This run uses the IHP SG13G2 PDK with a modified .lib file. The gates' delay, capacitance and power values were changed, so the results differ from those of the original IHP SG13G2. The other PDK files (.lef, .gds, wire RC) are unchanged.

<file path="config.mk">
export PLATFORM = ihp-sg13g2
export DESIGN_NAME = pipe_stage_regs
export DESIGN_NICKNAME = d
export VERILOG_FILES = /design/src/rtl/pipe_stage_regs.sv
export SDC_FILE = /design/constraint.sdc
export NUM_CORES = 1
export LEC_CHECK = 0
export BUFFER_PORTS_ARGS = -buffer_cell sg13g2_buf_2
export CAP_MARGIN = 20
export CORE_MARGIN = 25
export CORE_UTILIZATION = 45
export DETAILED_ROUTE_END_ITERATION = 7
export LIB_FILES = /design/modified/sg13g2_stdcell_typ_1p20V_25C.lib
export PLACE_DENSITY = 0.73
export SLEW_MARGIN = 20
export SYNTH_ARGS = -nofsm -noshare
export SYNTH_HDL_FRONTEND = slang
export SYNTH_SLANG_ARGS = --single-unit
</file>
<file path="constraint.sdc">
create_clock -name clk -period 1.8 [get_ports clk]
set_input_delay 0.09 -clock clk [delete_from_list [all_inputs] [get_ports clk]]
set_output_delay 0.09 -clock clk [all_outputs]
set_load 0.01 [all_outputs]
</file>
<file path="src/rtl/pipe_stage_regs.sv">
// ---------------------------------------------------------------------------
// pipe_stage_regs
//
// Purpose:
//   Program counter and the four inter-stage instruction registers
//   (IF/ID, ID/EX, EX/MEM, MEM/WB) of a five-stage in-order pipeline.
//   Each stage carries a valid bit. A bubble is instruction 0 with valid 0.
//   All state is registered. No input reaches an output combinationally.
//
// Per-cycle priority (highest first):
//   exmemNOP      : hold PC, IF/ID and ID/EX; bubble into EX/MEM
//   branch_taken  : redirect PC; squash IF/ID and ID/EX
//   idexNOP or !pcenable : hold PC and IF/ID; bubble into ID/EX
//   otherwise     : normal advance, PC += 4 (wraps modulo 2^32)
//
// Ports:
//   clk              in   1   rising-edge clock
//   rst              in   1   synchronous active-high reset
//   instructionFetch in  32   instruction word at address pc
//   pcenable         in   1   1 = fetch may advance
//   idexNOP          in   1   hold front end, bubble into ID/EX
//   exmemNOP         in   1   hold front end and ID/EX, bubble into EX/MEM
//   branch_taken     in   1   taken branch resolved in EX
//   branch_target    in  32   redirect address
//   pc               out 32   current fetch address
//   instructionDEC/EX/MEM/WB out 32  stage instruction registers
//   stage_valid      out  4   {WB,MEM,EX,DEC} valid bits
//   stall_count      out 16   stall-cycle counter
//
// Configuration macro:
//   STALL_COUNT_EN - when defined, stall_count counts cycles with exmemNOP,
//                    idexNOP or !pcenable and saturates at 16'hFFFF.
//                    When undefined, stall_count is tied to 0.
// ---------------------------------------------------------------------------
module pipe_stage_regs (
    input  logic        clk,
    input  logic        rst,
    input  logic [31:0] instructionFetch,
    input  logic        pcenable,
    input  logic        idexNOP,
    input  logic        exmemNOP,
    input  logic        branch_taken,
    input  logic [31:0] branch_target,
    output logic [31:0] pc,
    output logic [31:0] instructionDEC,
    output logic [31:0] instructionEX,
    output logic [31:0] instructionMEM,
    output logic [31:0] instructionWB,
    output logic [3:0]  stage_valid,
    output logic [15:0] stall_count
);

    localparam int NUM_STAGES = 4;

    // Stage index: 0 = DEC (IF/ID), 1 = EX, 2 = MEM, 3 = WB.
    logic [31:0] r_pc_reg;
    logic [31:0] w_pc_next;
    logic [31:0] r_instr_reg  [NUM_STAGES];
    logic [31:0] w_instr_next [NUM_STAGES];
    logic [3:0]  r_valid_reg;
    logic [3:0]  w_valid_next;

    // -----------------------------------------------------------------------
    // Next-state selection
    // -----------------------------------------------------------------------
    always_comb begin
        // Defaults: everything holds.
        w_pc_next    = r_pc_reg;
        w_valid_next = r_valid_reg;
        for (int i = 0; i < NUM_STAGES; i++) begin
            w_instr_next[i] = r_instr_reg[i];
        end

        // MEM/WB always takes EX/MEM, whichever case applies.
        w_instr_next[3] = r_instr_reg[2];
        w_valid_next[3] = r_valid_reg[2];

        if (exmemNOP) begin
            // A branch sitting in EX is not lost here: EX holds, so it is
            // acted on in the cycle its EX stage finally advances.
            w_instr_next[2] = 32'h0000_0000;
            w_valid_next[2] = 1'b0;
        end else if (branch_taken) begin
            w_pc_next       = branch_target;
            w_instr_next[0] = 32'h0000_0000;
            w_valid_next[0] = 1'b0;
            w_instr_next[1] = 32'h0000_0000;
            w_valid_next[1] = 1'b0;
            w_instr_next[2] = r_instr_reg[1];
            w_valid_next[2] = r_valid_reg[1];
        end else if (idexNOP || !pcenable) begin
            w_instr_next[1] = 32'h0000_0000;
            w_valid_next[1] = 1'b0;
            w_instr_next[2] = r_instr_reg[1];
            w_valid_next[2] = r_valid_reg[1];
        end else begin
            w_pc_next       = r_pc_reg + 32'd4;
            w_instr_next[0] = instructionFetch;
            w_valid_next[0] = 1'b1;
            w_instr_next[1] = r_instr_reg[0];
            w_valid_next[1] = r_valid_reg[0];
            w_instr_next[2] = r_instr_reg[1];
            w_valid_next[2] = r_valid_reg[1];
        end
    end

    // -----------------------------------------------------------------------
    // State registers
    // -----------------------------------------------------------------------
    always_ff @(posedge clk) begin
        if (rst) begin
            r_pc_reg    <= 32'h0000_0000;
            r_valid_reg <= 4'b0000;
        end else begin
            r_pc_reg    <= w_pc_next;
            r_valid_reg <= w_valid_next;
        end
    end

    genvar gi;
    generate
        for (gi = 0; gi < NUM_STAGES; gi++) begin : g_stage
            always_ff @(posedge clk) begin
                if (rst) begin
                    r_instr_reg[gi] <= 32'h0000_0000;
                end else begin
                    r_instr_reg[gi] <= w_instr_next[gi];
                end
            end
        end
    endgenerate

    // -----------------------------------------------------------------------
    // Optional stall counter
    // -----------------------------------------------------------------------
`ifdef STALL_COUNT_EN
    logic        w_stall;
    logic [15:0] r_stall_count_reg;

    assign w_stall = exmemNOP || idexNOP || !pcenable;

    always_ff @(posedge clk) begin
        if (rst) begin
            r_stall_count_reg <= 16'h0000;
        end else if (w_stall && (r_stall_count_reg != 16'hFFFF)) begin
            r_stall_count_reg <= r_stall_count_reg + 16'd1;
        end
    end

    assign stall_count = r_stall_count_reg;
`else
    assign stall_count = 16'h0000;
`endif

    // -----------------------------------------------------------------------
    // Outputs
    // -----------------------------------------------------------------------
    assign pc             = r_pc_reg;
    assign instructionDEC = r_instr_reg[0];
    assign instructionEX  = r_instr_reg[1];
    assign instructionMEM = r_instr_reg[2];
    assign instructionWB  = r_instr_reg[3];
    assign stage_valid    = r_valid_reg;

endmodule
</file>
<file path="ihp-sg13g2_excerpts/config.mk">
# Excerpt of ihp-sg13g2/config.mk
# A value set with ?= is a default, which the design's own settings replace.
export DONT_USE_CELLS += \
sg13g2_lgcp_1 \
sg13g2_sighold \
sg13g2_slgcp_1 \
sg13g2_dfrbp_2
export MIN_ROUTING_LAYER    ?= Metal2
export MAX_ROUTING_LAYER    ?= Metal5
</file>
<file path="ihp-sg13g2_excerpts/tech.lef">
# Excerpt of ihp-sg13g2/lef/sg13g2_tech.lef
LAYER Metal2
  TYPE ROUTING ;
  DIRECTION VERTICAL ;
  PITCH 0.48 ;
  WIDTH 0.20 ;
END Metal2
LAYER Metal3
  TYPE ROUTING ;
  DIRECTION HORIZONTAL ;
  PITCH 0.42 ;
  WIDTH 0.20 ;
END Metal3
LAYER Metal4
  TYPE ROUTING ;
  DIRECTION VERTICAL ;
  PITCH 0.48 ;
  WIDTH 0.20 ;
END Metal4
LAYER Metal5
  TYPE ROUTING ;
  DIRECTION HORIZONTAL ;
  PITCH 0.42 ;
  WIDTH 0.20 ;
END Metal5
# Excerpt of ihp-sg13g2/lef/sg13g2_stdcell.lef
SITE CoreSite
  CLASS CORE ;
  SIZE 0.48 BY 3.78 ;
END CoreSite
</file>
<file path="ihp-sg13g2_excerpts/setRC.tcl">
# Excerpt of ihp-sg13g2/setRC.tcl
# Resistance in kohm and capacitance in pF, per um of wire. Final timing uses extracted values instead.
set_layer_rc -layer Metal2 -resistance 2.53519E-03 -capacitance 1.69121E-04
set_layer_rc -layer Metal3 -resistance 1.54329E-03 -capacitance 1.82832E-04
set_layer_rc -layer Metal4 -resistance 6.31424E-04 -capacitance 1.66454E-04
set_layer_rc -layer Metal5 -resistance 6.84051E-04 -capacitance 8.57431E-05
set_wire_rc -signal -resistance 2.07259E-03 -capacitance 1.73072E-04
set_wire_rc -clock -resistance 2.48603E-03 -capacitance 1.44812E-04
</file>
<file path="ihp-sg13g2_excerpts/modified/cells.lib">
/* modified .lib: these are not the original PDK's values */
/* An excerpt, not the whole library; the values are the modified ones that the flow read. It holds,
   for a selection of cell families, the type with the most total area after synthesis of the first
   run. It also covers part of the worst setup path after synthesis of the first run. Delay tables
   are given for some arcs of that path, cut to the rows and columns near its slews and loads. The
   other tables are samples, cut to their first index points. Everything else is left out. */
/* /design/modified/sg13g2_stdcell_typ_1p20V_25C.lib (modified) */
library (sg13g2_stdcell_typ_1p20V_25C) {
  delay_model : table_lookup;
  capacitive_load_unit (1,pf);
  leakage_power_unit : "1pW";
  time_unit : "1ns";
  voltage_unit : "1V";
  nom_voltage : 1.2;
  power_lut_template (POWER_7x7ds1) {
    variable_1 : input_transition_time;
    variable_2 : total_output_net_capacitance;
  }
  lu_table_template (TIMING_DELAY_7x7ds1) {
    variable_1 : input_net_transition;
    variable_2 : total_output_net_capacitance;
  }
  power_lut_template (passive_POWER_7x1ds1) {
    variable_1 : input_transition_time;
  }
  cell (sg13g2_a21oi_1) {
    area : 9.072;
    cell_leakage_power : 120.201;
    pin (Y) {
      direction : "output";
      function : "!((A1*A2)+B1)";
      timing () {
        related_pin : "A1";
        timing_sense : negative_unate;
        timing_type : combinational;
        cell_rise (TIMING_DELAY_7x7ds1) {
          index_1 ("0.0186, 0.0966");
          index_2 ("0.001, 0.0234");
          values ( \
            "0.0492557, 0.187638", \
            "0.0762802, 0.22172" \
          );
        }
      }
      internal_power () {
        related_pin : "B1";
        rise_power (POWER_7x7ds1) {
          index_1 ("0.0186, 0.0966");
          index_2 ("0.001, 0.0234");
          values ( \
            "0.0030426, 0.00364966", \
            "0.00296195, 0.00331201" \
          );
        }
      }
    }
    pin (A1) {
      direction : "input";
      capacitance : 0.00352629;
    }
    pin (A2) {
      direction : "input";
      capacitance : 0.0035679;
    }
    pin (B1) {
      direction : "input";
      capacitance : 0.0033676;
    }
  }
  cell (sg13g2_and2_1) {
    area : 9.072;
    cell_leakage_power : 159.628;
    pin (X) {
      direction : "output";
      function : "(A*B)";
      timing () {
        related_pin : "A";
        timing_sense : positive_unate;
        timing_type : combinational;
        cell_rise (TIMING_DELAY_7x7ds1) {
          index_1 ("0.0186, 0.0966");
          index_2 ("0.001, 0.0234");
          values ( \
            "0.0616567, 0.125626", \
            "0.0915931, 0.156468" \
          );
        }
      }
    }
    pin (A) {
      direction : "input";
      capacitance : 0.00259341;
    }
    pin (B) {
      direction : "input";
      capacitance : 0.00258684;
    }
  }
  cell (sg13g2_buf_1) {
    area : 7.2576;
    cell_leakage_power : 94.8726;
    pin (X) {
      direction : "output";
      function : "A";
    }
    pin (A) {
      direction : "input";
      capacitance : 0.00312348;
    }
  }
  cell (sg13g2_buf_4) {
    area : 14.5152;
    pin (X) {
      direction : "output";
      function : "A";
      timing () {
        related_pin : "A";
        timing_sense : positive_unate;
        timing_type : combinational;
        cell_fall (TIMING_DELAY_7x7ds1) {
          index_1 ("0.0966, 0.174, 0.3294");
          index_2 ("0.001, 0.0936");
          values ( \
            "0.0868652, 0.143598", \
            "0.108337, 0.166884", \
            "0.13889, 0.201652" \
          );
        }
      }
    }
    pin (A) {
      direction : "input";
      capacitance : 0.00510897;
    }
  }
  cell (sg13g2_dfrbpq_1) {
    area : 48.9888;
    cell_leakage_power : 306.31;
    pin (Q) {
      direction : "output";
      function : "IQ";
      timing () {
        related_pin : "CLK";
        timing_sense : non_unate;
        timing_type : rising_edge;
        cell_rise (TIMING_DELAY_7x7ds1) {
          index_1 ("0.0186, 0.0966");
          index_2 ("0.0234, 0.039");
          values ( \
            "0.316825, 0.378767", \
            "0.371374, 0.433482" \
          );
        }
      }
    }
    pin (CLK) {
      direction : "input";
      capacitance : 0.0034621;
      internal_power () {
        rise_power (passive_POWER_7x1ds1) {
          index_1 ("0.0186, 0.0966, 0.174");
          values ( \
            "0.0104945, 0.0101275, 0.0101526" \
          );
        }
      }
    }
    pin (D) {
      direction : "input";
      capacitance : 0.00177452;
    }
    pin (RESET_B) {
      direction : "input";
      capacitance : 0.00635832;
    }
    ff (IQ,IQN) {
      clear : "RESET_B'";
      clocked_on : "CLK";
      next_state : "D";
    }
  }
  cell (sg13g2_inv_1) {
    area : 5.4432;
    cell_leakage_power : 50.4026;
    pin (Y) {
      direction : "output";
      function : "!(A)";
      timing () {
        related_pin : "A";
        timing_sense : negative_unate;
        timing_type : combinational;
        cell_rise (TIMING_DELAY_7x7ds1) {
          index_1 ("0.0186, 0.0966");
          index_2 ("0.001, 0.0234, 0.039");
          values ( \
            "0.0257059, 0.106121, 0.160171", \
            "0.0497917, 0.159224, 0.215427" \
          );
        }
      }
    }
    pin (A) {
      direction : "input";
      capacitance : 0.00352696;
    }
  }
  cell (sg13g2_mux2_1) {
    area : 18.144;
    cell_leakage_power : 167.511;
    pin (X) {
      direction : "output";
      function : "(!S*A0)+(S*A1)";
      timing () {
        related_pin : "A0";
        timing_sense : positive_unate;
        timing_type : combinational;
        cell_rise (TIMING_DELAY_7x7ds1) {
          index_1 ("0.0186, 0.0966");
          index_2 ("0.001, 0.0234");
          values ( \
            "0.0824283, 0.156109", \
            "0.119481, 0.193509" \
          );
        }
      }
    }
    pin (A0) {
      direction : "input";
      capacitance : 0.00311422;
    }
    pin (A1) {
      direction : "input";
      capacitance : 0.00323076;
    }
    pin (S) {
      direction : "input";
      capacitance : 0.00565635;
    }
  }
  cell (sg13g2_nand3_1) {
    area : 9.072;
    cell_leakage_power : 52.3109;
    pin (Y) {
      direction : "output";
      function : "!(A*B*C)";
      internal_power () {
        related_pin : "C";
        rise_power (POWER_7x7ds1) {
          index_1 ("0.0186, 0.0966, 0.174");
          index_2 ("0.001, 0.0234, 0.039");
          values ( \
            "0.00281733, 0.00283161, 0.00278415", \
            "0.002563, 0.00270379, 0.00269685", \
            "0.00263474, 0.00263623, 0.00267431" \
          );
        }
      }
    }
    pin (A) {
      direction : "input";
      capacitance : 0.00316775;
    }
    pin (B) {
      direction : "input";
      capacitance : 0.00331044;
    }
    pin (C) {
      direction : "input";
      capacitance : 0.00327709;
    }
  }
  cell (sg13g2_nand4_1) {
    area : 10.8864;
    pin (Y) {
      direction : "output";
      function : "!(A*B*C*D)";
      timing () {
        related_pin : "C";
        timing_sense : negative_unate;
        timing_type : combinational;
        cell_fall (TIMING_DELAY_7x7ds1) {
          index_1 ("0.0966, 0.174, 0.3294");
          index_2 ("0.001, 0.0234");
          values ( \
            "0.110082, 0.301457", \
            "0.128901, 0.328829", \
            "0.156699, 0.377991" \
          );
        }
      }
      timing () {
        related_pin : "D";
        timing_sense : negative_unate;
        timing_type : combinational;
        cell_fall (TIMING_DELAY_7x7ds1) {
          index_1 ("0.174, 0.3294");
          index_2 ("0.001, 0.0234, 0.039");
          values ( \
            "0.132825, 0.329108, 0.458728", \
            "0.160114, 0.371716, 0.504595" \
          );
        }
      }
    }
    pin (A) {
      direction : "input";
      capacitance : 0.00315813;
    }
    pin (B) {
      direction : "input";
      capacitance : 0.00331137;
    }
    pin (C) {
      direction : "input";
      capacitance : 0.00333198;
    }
    pin (D) {
      direction : "input";
      capacitance : 0.00329927;
    }
  }
  cell (sg13g2_nor2_1) {
    area : 7.2576;
    cell_leakage_power : 77.9481;
    pin (Y) {
      direction : "output";
      function : "!(A+B)";
    }
    pin (A) {
      direction : "input";
      capacitance : 0.00456102;
    }
    pin (B) {
      direction : "input";
      capacitance : 0.00437859;
    }
  }
  cell (sg13g2_nor2b_1) {
    area : 9.072;
    pin (Y) {
      direction : "output";
      function : "!(A+!B_N)";
      timing () {
        related_pin : "B_N";
        timing_sense : positive_unate;
        timing_type : combinational;
        cell_rise (TIMING_DELAY_7x7ds1) {
          index_1 ("0.0186, 0.0966");
          index_2 ("0.001, 0.0234");
          values ( \
            "0.0898633, 0.253999", \
            "0.131786, 0.296231" \
          );
        }
      }
    }
    pin (A) {
      direction : "input";
      capacitance : 0.00438522;
    }
    pin (B_N) {
      direction : "input";
      capacitance : 0.0033989;
    }
  }
  cell (sg13g2_nor4_2) {
    area : 21.7728;
    pin (Y) {
      direction : "output";
      function : "!(A+B+C+D)";
      timing () {
        related_pin : "C";
        timing_sense : negative_unate;
        timing_type : combinational;
        cell_rise (TIMING_DELAY_7x7ds1) {
          index_1 ("0.174, 0.3294");
          index_2 ("0.001, 0.0468");
          values ( \
            "0.16385, 0.521146", \
            "0.192384, 0.582664" \
          );
        }
      }
    }
    pin (A) {
      direction : "input";
      capacitance : 0.00863832;
    }
    pin (B) {
      direction : "input";
      capacitance : 0.00857574;
    }
    pin (C) {
      direction : "input";
      capacitance : 0.00850809;
    }
    pin (D) {
      direction : "input";
      capacitance : 0.00830096;
    }
  }
  cell (sg13g2_o21ai_1) {
    area : 9.072;
    cell_leakage_power : 89.9144;
    pin (Y) {
      direction : "output";
      function : "!((A1+A2)*B1)";
      timing () {
        related_pin : "A1";
        timing_sense : negative_unate;
        timing_type : combinational;
        cell_rise (TIMING_DELAY_7x7ds1) {
          index_1 ("0.0186, 0.0966, 0.174");
          index_2 ("0.001, 0.0234");
          values ( \
            "0.0581521, 0.194555", \
            "0.082953, 0.222748", \
            "0.0990791, 0.246876" \
          );
        }
      }
    }
    pin (A1) {
      direction : "input";
      capacitance : 0.00441673;
    }
    pin (A2) {
      direction : "input";
      capacitance : 0.00437619;
    }
    pin (B1) {
      direction : "input";
      capacitance : 0.00420462;
    }
  }
  cell (sg13g2_or2_1) {
    area : 9.072;
    cell_leakage_power : 104.554;
    pin (X) {
      direction : "output";
      function : "(A+B)";
      timing () {
        related_pin : "A";
        timing_sense : positive_unate;
        timing_type : combinational;
        cell_rise (TIMING_DELAY_7x7ds1) {
          index_1 ("0.0186, 0.0966, 0.174");
          index_2 ("0.001, 0.0234");
          values ( \
            "0.0518574, 0.112554", \
            "0.086048, 0.147226", \
            "0.108097, 0.170075" \
          );
        }
      }
    }
    pin (A) {
      direction : "input";
      capacitance : 0.00308594;
    }
    pin (B) {
      direction : "input";
      capacitance : 0.0028714;
    }
  }
  cell (sg13g2_tiehi) {
    area : 7.2576;
    cell_leakage_power : 42.3883;
    pin (L_HI) {
      direction : "output";
      function : "1";
    }
  }
}
</file>
(results with the modified .lib)
# Yosys cells after proc, flatten, opt, wreduce, memory -nomap -nowiden
# Memories as Yosys holds them, arrays and structs flattened.
# Cells that the tools add are included.
# word_totals
regBits,36
ramBits,128
output_inout_bits,180
elab_cells,34
memories,1
# mem_list
name,depth,word_bits,rd,rd_ports_with_merged_regs,wr,line_no,rtl
r_instr_reg,4,32,4,0,4,58,logic [31:0] r_instr_reg [NUM_STAGES];
# op_classes
addsub,1
n_eq_ne,1
n_mux,17
bitwise_logic,5
reduce_logical,4
# ops
operator,count
32-bit 2-to-1 mux,8
64-bit 2-to-1 mux,2
96-bit 2-to-1 mux,1
32-bit by 3-bit adder with 32-bit output (second input constant),1
1-bit 2-to-1 mux,5
1-bit OR,4
2-bit 2-to-1 mux,1
2-bit != test (second input constant),1
2-bit AND reduction,1
2-bit OR reduction,1
1-bit logical NOT,1
1-bit logical OR,1
1-bit NOT,1

# Logic depth before layout (Yosys ltp)
# Gate-level depths: netlist of the first run.
# logic_depth
ltp_word,6
ltp_mapped,8

# Least setup slack after synthesis of the first run
# OpenSTA, ideal clock, no wires.
# synth_path
path_kind,flip-flop to flip-flop
from,register r_pc_reg[21] (netlist: pc[21])
to,register r_pc_reg[28] (netlist: pc[28])
setup_time_ns,0.178
t_arrival_ns,1.343
path_slack_ns,0.279
path_stages_with_launch,7
n_path_buf,1
period_less_slack_ns,1.521
path_cell_list,dfrbpq_1 > nand4_1 > nor4_2 > nand4_1 > buf_4 > o21ai_1 > nor2b_1
# synth_between
elab_chain_cells,3
# synth_lines
element,line_no,rtl
from (decl),56,logic [31:0] r_pc_reg;
from (signal assigned),115,r_pc_reg <= w_pc_next;
32-bit by 3-bit adder with 32-bit output,97,w_pc_next = r_pc_reg + 32'd4;
32-bit 2-to-1 mux,91,end else if (idexNOP || !pcenable) begin
32-bit 2-to-1 mux,83,end else if (branch_taken) begin
# Every way passes these cells. The select of a mux whose other input is x is not followed.
# A chain may end at the register's enable or synchronous reset.

# Worst setup path after layout of the first run
# layout_path
from,register r_pc_reg[8] (netlist: pc[8])
to,register r_pc_reg[12] (netlist: pc[12])
# The elaborated chain is that of the path after synthesis.

# Cells and area after synthesis of the first run, for the excerpt's cell types
# synth_cells_by_type
lib_cell,count,area_um2
dfrbpq_1,164,8034.2
nand3_1,53,480.8
a21oi_1,52,471.7
buf_1,65,471.7
nor2_1,61,442.7
and2_1,39,353.8
nor2b_1,37,335.7
o21ai_1,26,235.9
nand4_1,17,185.1
buf_4,7,101.6
mux2_1,5,90.7
inv_1,12,65.3
nor4_2,3,65.3
or2_1,2,18.1
tiehi,1,7.3
other types (16),156,1546.1
total,700,12906.1

# Cell delays on the worst setup path before layout of the first run
# OpenSTA, ideal clock, no wires.
# synth_path_start
path_kind,flip-flop to flip-flop
launch_clock_arrival_ns,0.0000
# synth_arcs
lib_cell,arc,edges,input_slew_ns,fanout,load_cap_pF,arc_delay_ns
dfrbpq_1,CLK to Q,rise to rise,0.0000,6,0.0261,0.3144
nand4_1,C to Y,rise to fall,0.1628,3,0.0206,0.3000
nor4_2,C to Y,fall to rise,0.2785,3,0.0095,0.2535
nand4_1,D to Y,rise to fall,0.2095,1,0.0049,0.1738
buf_4,A to X,fall to fall,0.1135,5,0.0198,0.1031
o21ai_1,A1 to Y,fall to rise,0.0289,1,0.0034,0.0764
nor2b_1,B_N to Y,rise to rise,0.0671,1,0.0018,0.1215
# synth_path_end
t_arrival_ns,1.3427
required_time_ns,1.6215
path_slack_ns,0.2788

(results with the modified .lib)
==> flow_results.org, run 1 <==
** Outcome
- Run status :: finished with violations
- The checks that failed: max-fanout violations.

** Timing
- Maximum clock skew at final layout :: 0.01499 ns
- The clock period could shrink to ~1.7 ns.
- Static timing analysis puts the maximum clock frequency at approximately 590 MHz.
- Setup repair after global routing could not meet its margin everywhere.
- Setup slack closes at 0.1019 ns.
- The max-fanout violation count is 1.
- Share of the clock period used by the worst path after layout :: about 94%
- The count of final max-slew check failures is 0.
- Worst-case headroom to the max-slew limit :: between 70 and 80%
- At the pin with the least slew margin, the transition time is between 0.5 and 0.6 ns.
- Number of failing hold endpoints at the final stage :: 0
- Count of endpoints failing setup in the final report :: 0

** Synthesis
- Number of distinct standard cells referenced by the synthesized netlist :: 31
- Synthesis produced 700 cells.
- Primary flip-flop cell chosen by synthesis mapping :: dfrbpq_1
- Mapped Area :: 0.01291 sq mm
- A synthesized cell averages about 18 sq um.
- Number of warnings reported in the yosys synthesis log :: 1
- Count of state elements after synthesis :: around 160
- Sequential area share after synthesis :: ~62%

** Drt
- After detailed routing, the Metal3 layer carries approximately 15 mm of wire.
- Vias :: about 6.5k
- After detailed routing, the total wire length is approximately 34 mm.
- Vias per inst :: 5.301
- In the final routing, the length of wire on Metal2 measures around 18 mm.
- In this run, the number of DRC markers left after iteration 0 of detailed routing was approximately 360.
- The pre-antenna-repair detailed-routing pass consisted of 5 iterations.
- Number of routed nets with antenna violations :: 0
- Average wire per cell in the routed design :: ~28 um
- For this run, design rule violations remaining after detail routing come to 0.
- In the detailed route, the total length drawn on Metal4 is a little over 1 mm.

** Final layout
- Number of nets in the layout :: 1302
- Final Instance Area :: around 0.019 sq mm
- Fraction of final layout cells sized beyond drive strength 1 :: around 24%
- Cells fill between 60% and 70% of the core in the end.
- Growth of design area from synthesis to finish :: 45.47%
- Diodes inserted :: 0
- The register with the most flip-flops in the layout has about 130 of them.
- Leading cell types in the layout, fill and taps excluded :: 243 x buf_2, 164 x dfrbpq_1, 164 x tiehi, 89 x buf_1, 61 x nor2_1
- Count of filler cells inserted in the layout :: about 1.4k
- The library cell used most frequently in the layout, excluding fill and tap cells, is buf_2.

** Worst setup path
- Of all nets on the critical path, the largest fanout is 8.
- The critical path ends at pc[12].
- The startpoint identified for the worst register-to-register timing path is pc[8].
- Endpoint kind of the worst setup timing path :: flop
- Start-to-end type of the worst setup path :: reg2reg
- CP arrival :: ~1.9 ns
- CP Data Required Time :: about 2 ns
- Worst Reg2Reg Path Length in Cells :: 6
- Setup slack, reg-to-reg :: between 0.1 and 0.15 ns
- STA classifies the critical path startpoint as a flop.
- The worst register-to-register path ends at pc[12].
- Worst Setup SP :: pc[8]

** Clock tree
- The later pin in the worst-skew pair is clocked with a latency of between 0.3 and 0.4 ns.
- Largest buffer count on any clock path :: 3
- In this run the clock root is driven by a buf_8.
- Buffers inserted during clock tree synthesis total 49.
- TritonCTS clock tree :: built
- CTS built an H-tree with a depth of 5.
- Once the clock tree was built, the resizer swapped 0 gates to a different size.
- TritonCTS Sinks :: between 150 and 200
- After clock tree synthesis, the clock-pin slew on the worst setup and hold paths is roughly 0.030 ns.

** Place
- The wire-length estimate of the detail-placed layout is 26.95 mm.
- OpenSTA, run right after detailed placement, puts the worst setup slack at 0.05233 ns.
- Routability-driven placement finished with a final weighted congestion of approximately 0.60.
- Count of buffers inserted at the top-level ports :: 233
- In this run the cell area measured after placement is 0.01643 sq mm.

** Floorplan
- The region available for standard cell placement spans about 0.028 sq mm.
- Tap insertion was completed with 0 tapcells.
- The floorplan step defined a die boundary enclosing 0.04812 sq mm.
- The initial utilization of the core area, before any placement, comes to between 40% and 50%.
- Die width :: approximately 220 um
- I/O Pins :: 250
- The floorplan has 44 rows.
- Vertical die dimension :: 219.4 um

** Global route
- Entering global routing, the biggest net connects 17 pins.
- First-pass GRT wire length :: 50.37 mm
- Total gr overflow :: 0
- The via count of the first global-routing pass is roughly 6.8k.
- Combined global-route utilization of all metal layers :: 9.333%
- Initial antenna violation count :: 0

** Hold path
- Critical hold path startpoint :: branch_target[17]
- Worst hold path type :: in2reg

** Power
- Summed over all cells, the static leakage comes to roughly 530 nW.
- VDD IR-drop max :: around 0.0094 V
- PwrDens :: 570.2 mW/mm^2

** Flow run
- Maxcap violations :: 0
-- area by class of cell --
cell class | instances | area [sq um] | share of cell area [%]
flip-flops and latches | 164 | 8034 | 42.79
clock buffers | 53 | 1540 | 8.204
multi-input cells | 447 | 4193 | 22.33
inverters | 12 | 65.32 | 0.3479
repair buffers | 378 | 3638 | 19.37
tie cells | 180 | 1306 | 6.957
-- routing by layer --
| layer | part of all wire (%) | vias to the layer above | track usage, % |
|---|---|---|---|
| Metal5 | 0 | - | 0 |
| Metal4 | 3.0 | 0 | 0.4759 |
| Metal3 | 45 | 140 | 14.93 |
| Metal2 | 52 | 2966 | 22.82 |
| Metal1 | - | 3435 | - |
-- power breakdown --
part           switching (mW)  total (mW)  internal [mW]
clock                    1.46        5.28           3.82
sequential             0.0452        4.82           4.77
combinational           0.325       0.612          0.286
-- critical path, stage by stage, from the launching register on --
cell      delay [ns]
dfrbpq_1        0.33
nand4_1         0.27
nor3_1          0.30
buf_1           0.23
buf_1           0.12
nand3_1         0.10
a221oi_1        0.15
-- what timing repair did --
item	in CTS	in global routing
hold buffers	49	0
setup buffers	0	1
endpoints found under the hold margin	48	0
setup endpoints to repair	0	4
-- cells in the mapped netlist (3+ instances only) --
| cell type | n | area share (%) |
|---|---|---|
| buf_2 | 3 | 0.21 |
| nand4_1 | 17 | 1.4 |
| nor2_1 | 61 | 3.4 |
| nor4_1 | 10 | 0.84 |
| mux2_1 | 5 | 0.70 |
| a221oi_1 | 8 | 0.90 |
| a21o_1 | 5 | 0.49 |
| dfrbpq_1 | 164 | 62 |
| nor2b_1 | 37 | 2.6 |
| buf_4 | 7 | 0.79 |
| and2_1 | 39 | 2.7 |
| and4_1 | 3 | 0.34 |
| inv_1 | 12 | 0.51 |
| nand3_1 | 53 | 3.7 |
| nor4_2 | 3 | 0.51 |
| o21ai_1 | 26 | 1.8 |
| and3_1 | 6 | 0.59 |
| a22oi_1 | 42 | 3.5 |
| nand2b_1 | 7 | 0.49 |
| nand2_1 | 52 | 2.9 |
| nor3_1 | 11 | 0.77 |
| buf_1 | 65 | 3.7 |
| a21oi_1 | 52 | 3.7 |
-- metrics by stage --
stage	hold slack, ns	power [mW]	instances	TNS [ns]
final	0.02547	10.71	1234	0
after global routing	0.01176	10.99	1234	-0.008867
after CTS	0.003500	10.74	1233	0
after detailed placement	0.2877	5.359	1131	0
after global placement	0.2820	5.352	1131	0
after floorplan	0.2229	5.123	878	0
-- worst min path at each step --
stage             end  slack, ns  cells after the start
3_3_place_gp    pc[1]       0.28                      3
2_1_floorplan   pc[0]       0.22                      2
6_report       pc[17]       0.03                      3
3_5_place_dp    pc[1]       0.29                      3
4_1_cts         pc[4]      0.004                      3
5_1_grt        pc[17]       0.01                      3
-- cell families after synthesis --
family | synth area share, %
other cells | 0.1125
compound gates | 10.41
buf+inv | 5.159
flops | 62.25
simple gates | 21.37
mux | 0.7029
(Power assumes the default switching activity.)
==> run 2, diff against run 1 <==
--- a/config.mk
+++ b/config.mk
@@ -7,6 +7,7 @@
 export LEC_CHECK = 0
 export BUFFER_PORTS_ARGS = -buffer_cell sg13g2_buf_2
 export CAP_MARGIN = 20
+export CORE_ASPECT_RATIO = 2
 export CORE_MARGIN = 25
 export CORE_UTILIZATION = 45
 export DETAILED_ROUTE_END_ITERATION = 7
(results with the modified .lib)
==> run 2 against run 1 <==
The flow still finishes with violations (max-fanout violations). Total power grew 0.18%. Cell area grew 1.2%. Flip-flop and latch count is the same. Clock skew shrank 0.0057 ns. Sequential power is essentially flat. Largest cell class unchanged. Non-clock buffer count grew 12. Cell count grew 0.97%. Via count shrank 0.83%. Setup slack gained 0.029 ns. Count of clock-buffer cells in the layout is the same. Register-to-register slack gained 0.03 ns. Global-route usage shrank 0.098 points.
==> flow_results.org, run 2 (synthesis results as in run 1) <==
** Worst setup path
- Crit Path Max Fanout :: 5
- For the worst setup path, the data required time is slightly below 2 ns.
- The worst register-to-register path has a setup slack of about 0.13 ns.
- The slowest stage of the critical path is the dfrbpq_1 cell.
- CP arrival :: 1.81 ns
- In this design, the critical path's most frequently occurring cell is nor4_1.
- Buf+Inv Stages, Crit Path :: 1
- On the worst path, the slowest cell contributes a delay of ~0.34 ns.
- Start-to-end type of the worst setup path :: reg2reg
- Endpoint of the worst register-to-register path :: pc[23]
- The critical path goes through nand4_1, buf_2, or3_1, nor4_1, nor3_1, nor4_1.
- The startpoint identified for the worst register-to-register timing path is pc[8].
- Family with the most delay on the worst path :: simple AND/OR/NAND/NOR gates
- The worst register-to-register path has a depth of 6.
- STA classifies the critical path endpoint as a flop.
- CP Launch Type :: flop

** Floorplan
- The die covers approximately 0.049 sq mm.
- The die is between 150 and 200 um wide.
- Placeable core area :: about 0.028 sq mm
- Row generation in the floorplan step produced 62 rows.
- Pin placement for this block handled 250 I/O pins.
- The die is 289.5 um tall.
- The flow inserted 0 tap cells.
- Starting utilization of the core area :: a little under half

** Clock tree
- Clock insertion delay at the later pin of the skew report :: about 0.36 ns
- After clock tree synthesis, the clock-pin slew on the worst setup and hold paths is approximately 0.030 ns.
- Post_cts resized :: 0
- Clock buffer count from CTS :: 49
- Total number of H-tree levels :: 5
- Clock tree synthesis selected as its root buffer the cell buf_8.
- In this run the deepest clock path goes through 3 buffers.
- TritonCTS clock tree :: built
- The clock drives 164 sinks.

** Drt
- Average wire per cell in the routed design :: around 27 um
- Total wire length after detailed routing :: 34.07 mm
- Vias per inst :: approximately 5.2
- Iteration-0 DRC count of the detailed router :: between 300 and 400
- Vias :: ~6.5k
- After detailed routing, the number of remaining DRC violations is 0.
- The count of nets left with antenna violations once routing finished came out at 0.
- Number of iterations in the first detailed-routing pass :: 4

** Final layout
- Of the cells placed in the final design, the portion with a size suffix greater than 1 is 25.44%.
- The area growth from synthesis to layout is 47.22%.
- The number of antenna diodes in the final layout is 0.
- Leaving out fill and tap cells, the most frequent cells in the layout are 252 x buf_2, 164 x dfrbpq_1, 164 x tiehi, 82 x buf_1, 61 x nor2_1.
- Number of nets in the layout :: between 1k and 1.5k
- Counting the fill cells in the layout gives 1319.
- Most common cell after layout, fill and taps aside :: buf_2
- Count of non-filler cells in the finished layout :: 1246
- The register with the most flip-flops in the layout has 128 of them.

** Outcome
- Run status :: finished with violations
- The final reports fail on max-fanout violations.

** Timing
- Worst-margin pin slew :: 0.5572 ns
- Min Tclk post-route :: about 1.7 ns
- Of the available clock period, the critical path in the final layout requires slightly above 90%.
- Headroom to the max-slew limit came out at between 70 and 80%.
- Count of endpoints failing setup in the final report :: 0
- The count of final max-slew check failures was 0.
- Hold is met by 0.02941 ns.
- Maximum clock skew at final layout :: ~0.0093 ns
- Number of failing hold endpoints at the final stage :: 0
- Total negative setup slack :: 0 ns
- Highest achievable clock rate :: around 600 MHz
- The max-fanout violation count was 1.
- RSZ-0062 raised after global routing :: false

** Power
- PwrDens :: roughly 560 mW/mm^2
- Summed over all cells, the static leakage comes to 519.5 nW.
- VDD IR-drop max :: roughly 0.011 V

** Flow run
- Across the run, the number of max-cap violations was 0.

** Hold path
- Endpoint of the worst hold-timing path :: pc[21]
- In this run the most critical hold path is launched from branch_target[21].
- The worst hold path belongs to the class in2reg.
- The worst hold path was traced through 4 stages.

** Global route
- The number of antenna violations at the first check in global routing was 0.
- Via count of the first global-routing pass :: roughly 6.6k
- Entering global routing, the biggest net connects 17 pins.
- First-pass GRT wire length :: between 50 and 60 mm
- Global routing consumed, over all layers together, a little under a tenth of the routing resources.
- Total gr overflow :: 0

** Place
- At the end of routability-driven placement, the weighted congestion stood at about 0.6.
- Cell count after placement :: about 1.1k
- Dpl hpwl :: 26.93 mm
- Count of buffers inserted at the top-level ports :: 233
[run 2: cell types whose count changed in the layout (fill, tap and decap cells not counted)]
cell | previous run | this run
dlygate4sd3_1 | 49 | 51
buf_8 | 34 | 39
buf_2 | 243 | 252
buf_4 | 0 | 3
buf_1 | 89 | 82
[run 2: tightest hold or removal path, delay by kind of cell]
family / cells / cell delay, ns
AO/OA/AOI/OAI: 2 / 0.12
buffers and inverters: 1 / 0.05
AND/OR/NAND/NOR: 1 / 0.07
[run 2: repair_timing]
item	CTS	global route
setup endpoints to repair	0	5
hold endpoints to repair	51	0
hold buffers	51	0
setup buffers	0	1
[run 2: worst max path at each step]
stage | from | endpoint | depth (start not counted)
after global placement | pc[14] | pc[22] | 7
after floorplan | pc[21] | pc[28] | 6
after detailed placement | pc[14] | pc[18] | 6
after global routing | pc[17] | pc[28] | 6
after CTS | pc[14] | pc[18] | 6
final | pc[8] | pc[23] | 6
[run 2: routing by layer]
metal | track usage [%] | vias up | wire, um
Metal5 | 0 | - | 13
Metal4 | 0.8807 | 4 | 1859
Metal3 | 14.44 | 206 | 15190
Metal2 | 22.49 | 2806 | 17010
Metal1 | - | 3471 | -
[run 2: cell type report]
cell class / count / area, sq um / area share (%)
repair buffers: 390 / 3863 / 20.33
tie cells: 180 / 1306 / 6.875
multi-input cells: 447 / 4193 / 22.07
inverters: 12 / 65.32 / 0.3437
clock buffers: 53 / 1540 / 8.107
flip-flops and latches: 164 / 8034 / 42.28
[run 2: power breakdown]
part           switching [mW]  internal, mW  total (mW)
clock                    1.45          3.81        5.27
sequential             0.0419          4.77        4.82
combinational           0.331         0.313       0.644
total                    1.82          8.90        10.7
[run 2: per-stage QoR]
step	setup WS [ns]	total power [mW]	area (sq um)	utilization, %
2_1_floorplan	0.2788	5.123	14200	-
3_3_place_gp	0.1050	5.381	16610	59.55
3_5_place_dp	0.07564	5.385	16610	59.55
4_1_cts	0.06167	10.76	18990	68.06
5_1_grt	0.03604	11.00	19000	68.11
6_report	0.1305	10.73	19000	68.11
==> run 3, diff against run 2 <==
==> constraint.sdc (replaced) <==
create_clock -name clk -period 1.8 [get_ports clk]
set_input_delay 0.27 -clock clk [delete_from_list [all_inputs] [get_ports clk]]
set_output_delay 0.27 -clock clk [all_outputs]
set_load 0.01 [all_outputs]
(results with the modified .lib)
==> run 3 against run 2 <==
The run still ends with max-fanout violations unresolved. Register-to-register slack worse by 0.05 ns. Count of clock-buffer cells in the layout stayed put. Clock skew fell by 0.00068 ns. First-iteration DRC count decreased by 24%. Maximum frequency is 2.9% lower. Flip-flop and latch count unchanged. Non-clock buffer count decreased by 51. Sequential power about the same. Setup slack got worse by 0.049 ns. Global-route usage fell by 0.21 points. Critical endpoint is now pc[22]. Largest cell class unchanged. Largest power group unchanged.
==> flow_results.org, run 3 (synthesis results as in run 1) <==
** Outcome
- The run finished, with violations left.
- Failing checks :: max-fanout violations

** Timing
- The count of final max-slew check failures is 0.
- Setup slack closes at about 0.08 ns.
- Min Tclk post-route :: ~1.7 ns
- The max-fanout violation count came to 1.
- Highest achievable clock rate :: slightly below 600 MHz
- Final hold analysis gives a worst-case slack of approximately 0.11 ns.
- Worst-case headroom to the max-slew limit :: roughly 84%
- Share of the clock period used by the worst path after layout :: 95.49%
- Worst-margin pin slew :: 0.3912 ns
- The number of hold-slack violations in the final timing report was 0.
- Setup repair after global routing left no endpoint under its margin.
- Setup violations remaining at the end of the flow were counted as 0.
- Maximum clock skew at final layout :: 0.008600 ns
- Total negative setup slack :: 0 ns

** Worst setup path
- The critical path is of the reg2reg type.
- Slowest stage delay, CP :: ~0.38 ns
- The worst setup path is launched from a flop.
- CP arrival :: 1.92 ns
- Worst Reg2Reg Path Length in Cells :: 6
- Traced cell by cell, the critical path runs through nand4_1, buf_1, nor3_1, nand4_1, mux2_1, a21o_1.
- In this run the number of cells on the critical path is 6.
- Along the worst path, the maximum fanout reaches 5.
- Endpoint kind of the worst setup timing path :: flop
- CP Data Required Time :: 2.00 ns
- Family with the most delay on the worst path :: simple AND/OR/NAND/NOR gates
- Setup slack, reg-to-reg :: between 0.08 and 0.09 ns
- Cell with the biggest individual delay on the critical path :: nand4_1
- By instance count, the cell type seen most on the critical path is nand4_1.
- Together, buffers and inverters on the worst path number 1.

** Power
- Fraction of power spent switching nets :: about 17%
- Registers are responsible for around 45% of the overall power.
- Clock power share :: between 40 and 50%
- In this run the power density over the cells is 586.2 mW/mm^2.
- VDD IR-drop max :: 0.01461 V
- Power spent charging and discharging nets :: 1.798 mW
- Combinational cell fraction of total power :: under 10%
- LEAKAGE :: ~540 nW
- Cell-internal power :: just under 9 mW
- After layout, the design draws a total of 10.60 mW.

** Final layout
- The count of cells in the finished layout, fillers not included, comes to between 1k and 1.5k.
- Number of nets in the layout :: approximately 1.3k
- The library cell used most frequently in the layout, excluding fill and tap cells, is buf_2.
- In the final layout, the multi-input gates occupy between 0.004 and 0.005 sq mm.
- Register area :: between 0.008 and 0.009 sq mm
- The library cells used most frequently in the layout, excluding fill and tap cells, are 254 x buf_2, 164 x tiehi, 163 x dfrbpq_1, 86 x buf_1, 61 x nor2_1.
- Max reg flops :: around 130
- Cells with a size suffix above 1 make up between 20% and 30% of the layout.
- Count of filler cells inserted in the layout :: 1434
- Relative to the synthesized area, the layout overhead comes to 40.12%.
- Diodes inserted :: 0

** Floorplan
- Area enclosed by the die boundary :: roughly 0.049 sq mm
- Pin placement for this block handled 250 I/O pins.
- Starting utilization of the core area :: between 40 and 50%
- The core region is approximately 0.028 sq mm.
- Die width :: 169.8 um
- In this run the vertical extent of the chip is just under 300 um.
- For this floorplan the total number of well-tap instances is 0.
- Number of placement rows :: between 60 and 70

** Place
- Cell count after placement :: 1140
- Gpl congestion :: approximately 0.59
- In this run the tool buffered the top-level ports with between 200 and 250 buffer cells.
- Worst Setup Slack post-DPL :: between 0.015 and 0.02 ns
- Dpl hpwl :: ~27 mm

** Clock tree
- Clock-pin slew was measured on the worst setup and hold paths at around 0.030 ns.
- Total number of H-tree levels :: 5
- TritonCTS clock tree :: built
- The clock passes through at most 3 buffers.
- Clock buffer count from CTS :: 49
- Clock tree synthesis selected as its root buffer the cell buf_8.
- TritonCTS Sinks :: approximately 160
- Hold-fix buffer count after cts :: 0
- Clock insertion delay at the later pin of the skew report :: 0.37 ns

** Global route
- The first global-routing pass estimated ~49 mm of wire.
- Total gr overflow :: 0
- Initial antenna violation count :: 0
- Via count of the first global-routing pass :: roughly 6.5k
- Global routing used a little under a tenth of the available tracks.
- Entering global routing, the biggest net connects 17 pins.

** Drt
- The first routing iteration left 303 violations.
- The count of nets left with antenna violations once routing finished came out at 0.
- Total wire length after detailed routing :: about 33 mm
- Vias per inst :: 5.320
- Vias :: between 6k and 7k
- After detailed routing, the number of remaining DRC violations is 0.
- The first TritonRoute pass finished after 5 iterations.
- Average wire per cell in the routed design :: 27.98 um

** Hold path
- Hold Path Cell Cnt :: 3
- Worst hold path type :: in2reg

** Flow run
- Maxcap violations :: 0
## run 3: cell types whose count changed in the layout (fill, tap and decap cells not counted), moves of 2 or more
cell | previous run | this run
dlygate4sd3_1 | 51 | 0
buf_2 | 252 | 254
buf_1 | 82 | 86
buf_8 | 39 | 34
## run 3: stage by stage
stage               util (%)  cell area [sq um]
floorplan                  -              14200
global placement       59.24              16530
detailed placement     59.24              16530
CTS                    64.76              18070
global route           64.83              18090
finish                 64.83              18090
## run 3: tightest hold or removal path, delay by kind of cell
kind / cells / cell delay (ns)
simple gates: 1 / 0.04
buf+inv: 1 / 0.05
compound gates: 1 / 0.06
## run 3: worst paths after layout
kind,end,startpoint
setup / recovery,pc[22],pc[8]
hold / removal,r_instr_reg[0][18],instructionFetch[18]
setup reg to reg,pc[22],pc[8]
hold reg to reg,r_instr_reg[2][2],r_instr_reg[1][2]
## run 3: area by class of cell
class                           count  share of cell area, %
Clock buffer                       53                  8.517
Timing Repair Buffer              339                  16.28
Tie cell                          180                  7.223
Multi-Input combinational cell    447                  23.18
Sequential cell                   164                  44.43
Inverter                           12                 0.3612
## run 3: timing repair
| item | in CTS | in global routing |
|---|---|---|
| endpoints found under the setup margin | 0 | 7 |
| resized for setup | 0 | 1 |
| hold endpoints to repair | 0 | 0 |
| setup buffers | 0 | 2 |
## run 3: power groups by stage
| stage | clock [mW] | combinational (mW) | sequential (mW) |
|---|---|---|---|
| 3_5_place_dp | 0 | 0.519 | 4.85 |
| 6_report | 5.25 | 0.530 | 4.82 |
| 5_1_grt | 5.49 | 0.578 | 4.82 |
| 4_1_cts | 5.32 | 0.521 | 4.82 |
| 2_1_floorplan | 0 | 0.263 | 4.86 |
| 3_3_place_gp | 0 | 0.514 | 4.85 |
## run 3: metal layers
layer   up-vias  wire length, um  track usage [%]
Metal1     3355                -                -
Metal2     2778            16380            21.78
Metal3      224            15280            14.42
Metal4        0             1776           0.6561
Metal5        -                0                0
